===== src/rtl/maze_dfs_engine.sv =====
// maze_dfs_engine: depth-first maze walker over a 2^N x 2^N grid.
// Starts at (0,0), searches for (2^N-1, 2^N-1), probing cell occupancy in an
// external maze memory. The solved path is kept on the direction stack and
// can be read out move-by-move once DONE.
//
// Optional build macro: MAZE_STEP_COUNT_EN adds a saturating step_count
// output (pushes + pops of the current solve).
//
// Ports:
//   CLK, RST            clock (rising edge), asynchronous active-high reset
//   start               begin a solve (accepted in IDLE/DONE/FAIL only)
//   mem_rd/mem_addr     cell probe request, address {Y,X}
//   mem_valid/mem_wall  probe response; mem_wall=1 means blocked
//   X, Y                current position
//   busy, done, fail    solve status
//   path_len            moves in solved path (DONE only)
//   rd_en               advance readout pointer
//   move, move_valid    current readout move
//   step_count          (MAZE_STEP_COUNT_EN only) push/pop count
module maze_dfs_engine #(
  parameter int N     = 4,
  parameter int DEPTH = 256,
  parameter int AW    = $clog2(DEPTH)
) (
  input  logic           CLK,
  input  logic           RST,
  input  logic           start,
  output logic           mem_rd,
  output logic [2*N-1:0] mem_addr,
  input  logic           mem_valid,
  input  logic           mem_wall,
  output logic [N-1:0]   X,
  output logic [N-1:0]   Y,
  output logic           busy,
  output logic           done,
  output logic           fail,
  output logic [AW:0]    path_len,
  input  logic           rd_en,
  output logic [1:0]     move,
  output logic           move_valid
`ifdef MAZE_STEP_COUNT_EN
  ,
  output logic [15:0]    step_count
`endif
);

  localparam int          CELLS   = 1 << (2 * N);
  localparam logic [AW:0] SP_FULL = (AW + 1)'(DEPTH);
  localparam logic [AW:0] SP_ONE  = (AW + 1)'(1);
  localparam logic [N-1:0] EDGE   = '1;

  typedef enum logic [3:0] {
    S_IDLE, S_INIT, S_PROBE, S_WAIT, S_MOVE, S_NEXT, S_BACK, S_DONE, S_FAIL
  } state_t;

  state_t           state_q, state_d;
  logic [N-1:0]     x_q, x_d, y_q, y_d;
  logic [1:0]       dir_q, dir_d;
  logic [AW:0]      sp_q, sp_d, rdptr_q, rdptr_d;
  logic [CELLS-1:0] vis_q, vis_d;
  logic [2*N-1:0]   addr_q, addr_d;
  logic [1:0]       stack_q [DEPTH];
  logic             push_en;

  logic [N-1:0]     nx, ny;
  logic             oob;
  logic [AW-1:0]    sp_dec;
  logic [1:0]       top;
  logic             rd_ok;

  // Neighbour of the current cell in direction dir_q; oob flags a carry or
  // borrow out of the N-bit coordinate.
  always_comb begin
    nx  = x_q;
    ny  = y_q;
    oob = 1'b0;
    case (dir_q)
      2'd0: begin oob = (x_q == EDGE); nx = x_q + N'(1); end
      2'd1: begin oob = (y_q == EDGE); ny = y_q + N'(1); end
      2'd2: begin oob = (x_q == '0);   nx = x_q - N'(1); end
      default: begin oob = (y_q == '0); ny = y_q - N'(1); end
    endcase
  end

  assign sp_dec = sp_q[AW-1:0] - AW'(1);
  assign top    = stack_q[sp_dec];
  assign rd_ok  = (state_q == S_DONE) && (rdptr_q < sp_q);

  always_comb begin
    state_d = state_q;
    x_d     = x_q;
    y_d     = y_q;
    dir_d   = dir_q;
    sp_d    = sp_q;
    rdptr_d = rdptr_q;
    vis_d   = vis_q;
    addr_d  = addr_q;
    push_en = 1'b0;
    case (state_q)
      S_IDLE, S_FAIL: begin
        if (start) state_d = S_INIT;
      end
      S_DONE: begin
        if (start) state_d = S_INIT;
        else if (rd_en && rd_ok) rdptr_d = rdptr_q + SP_ONE;
      end
      S_INIT: begin
        x_d      = '0;
        y_d      = '0;
        sp_d     = '0;
        rdptr_d  = '0;
        dir_d    = '0;
        vis_d    = '0;
        vis_d[0] = 1'b1;
        state_d  = S_PROBE;
      end
      S_PROBE: begin
        if (oob || vis_q[{ny, nx}]) begin
          state_d = S_NEXT;
        end else begin
          addr_d  = {ny, nx};
          state_d = S_WAIT;
        end
      end
      S_WAIT: begin
        if (mem_valid) state_d = mem_wall ? S_NEXT : S_MOVE;
      end
      S_MOVE: begin
        // dir_q is unchanged since PROBE, so nx/ny still name the probed cell.
        if (sp_q == SP_FULL) begin
          state_d = S_FAIL;
        end else begin
          push_en          = 1'b1;
          sp_d             = sp_q + SP_ONE;
          x_d              = nx;
          y_d              = ny;
          vis_d[{ny, nx}]  = 1'b1;
          dir_d            = '0;
          state_d          = (nx == EDGE && ny == EDGE) ? S_DONE : S_PROBE;
        end
      end
      S_NEXT: begin
        if (dir_q == 2'd3) begin
          state_d = S_BACK;
        end else begin
          dir_d   = dir_q + 2'd1;
          state_d = S_PROBE;
        end
      end
      S_BACK: begin
        if (sp_q == '0) begin
          state_d = S_FAIL;
        end else begin
          sp_d = sp_q - SP_ONE;
          case (top)
            2'd0:    x_d = x_q - N'(1);
            2'd1:    y_d = y_q - N'(1);
            2'd2:    x_d = x_q + N'(1);
            default: y_d = y_q + N'(1);
          endcase
          // A popped direction of 3 has no successor; keep unwinding.
          if (top != 2'd3) begin
            dir_d   = top + 2'd1;
            state_d = S_PROBE;
          end
        end
      end
      default: state_d = S_IDLE;
    endcase
  end

  always_ff @(posedge CLK or posedge RST) begin
    if (RST) begin
      state_q <= S_IDLE;
      x_q     <= '0;
      y_q     <= '0;
      dir_q   <= '0;
      sp_q    <= '0;
      rdptr_q <= '0;
      vis_q   <= '0;
      addr_q  <= '0;
    end else begin
      state_q <= state_d;
      x_q     <= x_d;
      y_q     <= y_d;
      dir_q   <= dir_d;
      sp_q    <= sp_d;
      rdptr_q <= rdptr_d;
      vis_q   <= vis_d;
      addr_q  <= addr_d;
    end
  end

  // Stack storage needs no reset: entries are only read below sp / path_len.
  always_ff @(posedge CLK) begin
    if (push_en) stack_q[sp_q[AW-1:0]] <= dir_q;
  end

  assign mem_rd     = (state_q == S_WAIT);
  assign mem_addr   = addr_q;
  assign X          = x_q;
  assign Y          = y_q;
  assign busy       = !(state_q == S_IDLE || state_q == S_DONE || state_q == S_FAIL);
  assign done       = (state_q == S_DONE);
  assign fail       = (state_q == S_FAIL);
  assign path_len   = (state_q == S_DONE) ? sp_q : '0;
  assign move_valid = rd_ok;
  assign move       = rd_ok ? stack_q[rdptr_q[AW-1:0]] : 2'b00;

`ifdef MAZE_STEP_COUNT_EN
  logic [15:0] steps_q, steps_d;

  always_comb begin
    steps_d = steps_q;
    if (state_q == S_INIT) begin
      steps_d = '0;
    end else if (((state_q == S_MOVE) && (sp_q != SP_FULL)) ||
                 ((state_q == S_BACK) && (sp_q != '0))) begin
      if (steps_q != '1) steps_d = steps_q + 16'd1;
    end
  end

  always_ff @(posedge CLK or posedge RST) begin
    if (RST) steps_q <= '0;
    else     steps_q <= steps_d;
  end

  assign step_count = steps_q;
`endif

endmodule


===== config.mk =====
export PLATFORM = ihp-sg13g2
export DESIGN_NAME = maze_dfs_engine
export DESIGN_NICKNAME = d
export VERILOG_FILES = /design/src/rtl/maze_dfs_engine.sv
export SDC_FILE = /design/constraint.sdc
export NUM_CORES = 2
export LEC_CHECK = 0
export ABC_AREA = 1
export BUFFER_PORTS_ARGS = -buffer_cell sg13g2_buf_2
export CAP_MARGIN = 20
export CORE_MARGIN = 24
export CORE_UTILIZATION = 57
export CTS_CLUSTER_DIAMETER = 150
export CTS_CLUSTER_SIZE = 8
export DETAILED_ROUTE_END_ITERATION = 8
export PLACE_DENSITY = 0.79
export SLEW_MARGIN = 20
export SYNTH_ARGS = -nofsm -noshare
export SYNTH_HDL_FRONTEND = slang
export SYNTH_SLANG_ARGS = --single-unit

===== constraint.sdc =====
create_clock -name CLK -period 6.4 [get_ports CLK]
set_clock_uncertainty 0.2 [all_clocks]
set_input_delay 1.28 -clock CLK [delete_from_list [all_inputs] [get_ports CLK]]
set_output_delay 1.28 -clock CLK [all_outputs]
set_load 0.1 [all_outputs]

==> impl_metrics.yaml <==
die:
  die_height_um: 431.2
  tap_cells: 0
  floorplan.initialDensity_pct: 57.82
  floorplan.die.width_um: 431.2
  core_area_mm2: 0.1448
  placementRows: 100
  ioPinCount: 38
  dieArea_mm2: 0.1860
place:
  detailedPlace.worstSlack_ns: 1.640
  place_area_mm2: 0.08562
  detailedPlacementHpwl_um: 159800
  io_buffers: 37
  globalplace.congestion: 0.5478
  dpl.cell_count: 6407
critical_path:
  critPathRequiredTime_ns: 4.92
  worst_path_maximum_fanout: 8
  critPathArrivalTime_ns: 3.87
  critPathCaptureType: "output pin"
  start_kind: "flop"
  worstSetupPathType: "flop to output pin"
cts:
  path_clk_slew_ns: 0.03
  htreeDepth: 4
  post-cts-setup-buffers: 0
  clockBufferDepth: 3
  tritoncts: "built"
  cts-resized-gates: 0
  numClockSinks: 808
  post_cts_hold_fix_bufs: 0
  clk_root_buffer_cell: "buf_16"
  cts_made_buffers: 118
  worst_skew_pair.late_latency_ns: 0.36
drt:
  drt_first_pass_iters: 5
  drtAntennaViolNets: 0
  drt-wirelength-per-cell_um: 32.21
  finalWirelength_um: 210500
  metal3_wirelength_um: 96980
  drt_first_iter_violations: 4240
  post-route-drc-count: 0
  dr_wl_metal4_um: 22300
  drt-vias-per-instance: 6.799
  routed_via_count: 44441
  wl_metal2_um: 89340
global_route:
  grt_usage_pct: 14.26
  grt_start_max_net_pins: 17
  via_count_of_the_first_global_routing_pass: 41445
  grt_first_pass_wirelength_um: 310300
  grt.overflow.total: 0
  grt_antenna_before_repair: 0
power_and_ir_drop:
  total_internal_power_mw: 11.50
  power.clock.fraction_pct: 25.4
  total_switching_power_mw: 6.011
  power_frac_seq_pct: 42.1
  fin_total_pwr_mw: 17.51
  power.leakage_nw: 3799
  net_sw_share_pct: 34.33
  ir_worst_vdd_mv: 12.48
  p_per_area_mw_per_mm2: 191.4
  combinationalPowerShare_pct: 32.5
sta:
  drv_fanout: 1
  postLayoutSetupSlackWorst_ns: 1.047
  worst_slew_margin_rel_pct: 60.76
  rsz0062_at_grt: "false"
  timing.setup.tns_ns: 0
  hold_ws_ns: 0.07879
  final_min_period_over_clock_period_pct: 83.64
  max_freq_mhz: 186.8
  worst_pin_slew_ns: 0.9839
  fin_crit_ns: 5.353
  report.final.hold_viol_count: 0
  setup_viol_count_final: 0
  report.final.slew_viol_count: 0
finish:
  drive_gt1_share_pct: 5.921
  syn2layout_area_growth_pct: 9.266
  final_area_mm2: 0.09147
  layout.nets: 6533
  finish.cell_count_without_fillers: 6536
  finalCoreUtilization_pct: 63.18
  antenna-diode-count: 0
yosys:
  seq_area_frac_synth_pct: 47.29
  post_synth.cell_area_avg_um2: 14.58
  syn-cell-area_mm2: 0.08371
  postSynthRegisterBits: 808
  synth_cells: 5740
  yosysUniqueCellTypes: 37
  synthesis.yosys.warnings: 1
outcome:
  run_status: "complete, but fails checks"
  failed_checks: "max-fanout violations"
flow_run:
  cap_violations: 0
hold_path:
  min_path_type: "flop to flop"
-- synth_stat cells (all sizes together) --
cell / instances / share of area (%)
xnor2: 25 / 0.43
buf: 489 / 7.8
nand3: 349 / 3.8
nor4: 11 / 0.14
inv: 279 / 2.0
nor2b: 59 / 0.67
xor2: 1 / 0.017
nand2b: 88 / 0.96
a221oi: 84 / 1.5
and3: 1 / 0.015
o21ai: 658 / 7.1
a21oi: 480 / 5.3
dfrbpq: 808 / 47
nand4: 17 / 0.22
nor3: 59 / 0.67
a22oi: 242 / 3.1
and2: 18 / 0.20
tiehi: 1 / 0.0087
nand2: 1483 / 13
a21o: 4 / 0.061
or3: 1 / 0.015
nand3b: 12 / 0.18
dlygate4sd2: 1 / 0.017
nor2: 570 / 5.3
-- worst max-delay path: stages (launching register included) --
cell and delay (ns):
dfrbpq_1 0.27, buf_1 0.23, buf_1 0.23, nor2_1 0.50, buf_1 0.30, buf_1 0.21
buf_1 0.17, a221oi_1 0.11, a221oi_1 0.24, nor3_1 0.09, nor3_1 0.31, o21ai_1 0.11
and3_1 0.09, nor3_1 0.32, buf_2 0.32
-- per-layer routing --
layer,part of all wire [%],global-route usage (%),up-vias
Metal1,-,-,20864
Metal2,42,31.87,20374
Metal3,46,24.14,3025
Metal4,11,1.651,178
Metal5,0.91,0.1847,-
-- placed cells by master (no fill, tap or decap) --
| cell type | Yosys | routed |
|---|---|---|
| a21o_1 | 4 | 4 |
| a21oi_1 | 471 | 471 |
| a21oi_2 | 9 | 9 |
| a221oi_1 | 84 | 84 |
| a22oi_1 | 242 | 242 |
| and2_1 | 18 | 18 |
| and3_1 | 1 | 1 |
| buf_1 | 215 | 607 |
| buf_16 | 20 | 129 |
| buf_2 | 84 | 39 |
| dfrbpq_1 | 808 | 808 |
| inv_1 | 246 | 245 |
| inv_2 | 14 | 15 |
| inv_4 | 16 | 16 |
| inv_8 | 3 | 3 |
| nand2_1 | 1414 | 1414 |
| nand2_2 | 69 | 69 |
| nand2b_1 | 87 | 87 |
| nand2b_2 | 1 | 1 |
| nand3_1 | 349 | 349 |
| nand3b_1 | 12 | 12 |
| nand4_1 | 17 | 17 |
| nor2_1 | 476 | 476 |
| nor2_2 | 94 | 94 |
| nor2b_1 | 51 | 51 |
| nor2b_2 | 8 | 8 |
| nor3_1 | 55 | 55 |
| nor3_2 | 4 | 4 |
| nor4_1 | 11 | 11 |
| o21ai_1 | 658 | 658 |
| or3_1 | 1 | 1 |
| tiehi | 1 | 512 |
| xnor2_1 | 25 | 25 |
| xor2_1 | 1 | 1 |
-- worst paths after layout --
check	from	endpoint	slack, ns	depth (start not counted)
worst max-delay path	rdptr_q[1]$_DFFE_PP0P_	move[1]	1.05	14
worst min-delay path	vis_q[2]$_DFFE_PP0P_	vis_q[2]$_DFFE_PP0P_	0.08	2
worst max register to register	sp_q[1]$_DFFE_PP0P_	state_q[0]$_DFFE_PP0P_	2.46	16
worst min register to register	vis_q[2]$_DFFE_PP0P_	vis_q[2]$_DFFE_PP0P_	0.08	2
max in group asynchronous	RST	vis_q[233]$_DFFE_PP0P_	3.33	9
min in group asynchronous	RST	vis_q[148]$_DFFE_PP0P_	0.97	2
-- power by group through the flow --
stage,Sequential [mW],Clock (mW),Combinational [mW]
6_report,7.37,4.46,5.69
5_1_grt,7.38,4.62,6.05
4_1_cts,7.36,4.44,5.48
3_5_place_dp,7.42,0,5.45
3_3_place_gp,7.41,0,5.35
2_1_floorplan,7.50,0,4.47
-- flip-flops by register name, indices dropped and copies added (netlist names) --
| signal | count |
|---|---|
| stack_q | 512 |
| vis_q | 256 |
| rdptr_q | 9 |
| sp_q | 9 |
| mem_addr | 8 |
| X | 4 |
| Y | 4 |
| state_q | 4 |
| dir_q | 2 |
-- final cells by class --
class / instances / area (um2)
clock buffer: 129 / 5851
multi-input combinational: 4162 / 35890
fill: 7370 / 53320
sequential: 808 / 39580
timing repair buffer: 646 / 4759
tie: 512 / 3716
inverter: 279 / 1671
-- cell families after synthesis --
family          share of synthesized area (%)
compound gates                          17.05
buf+inv                                 9.837
other cells                          0.008670
simple gates                            25.37
xor+xnor                               0.4509
flops                                   47.29
Note: power is estimated with default switching activity, not from simulation.
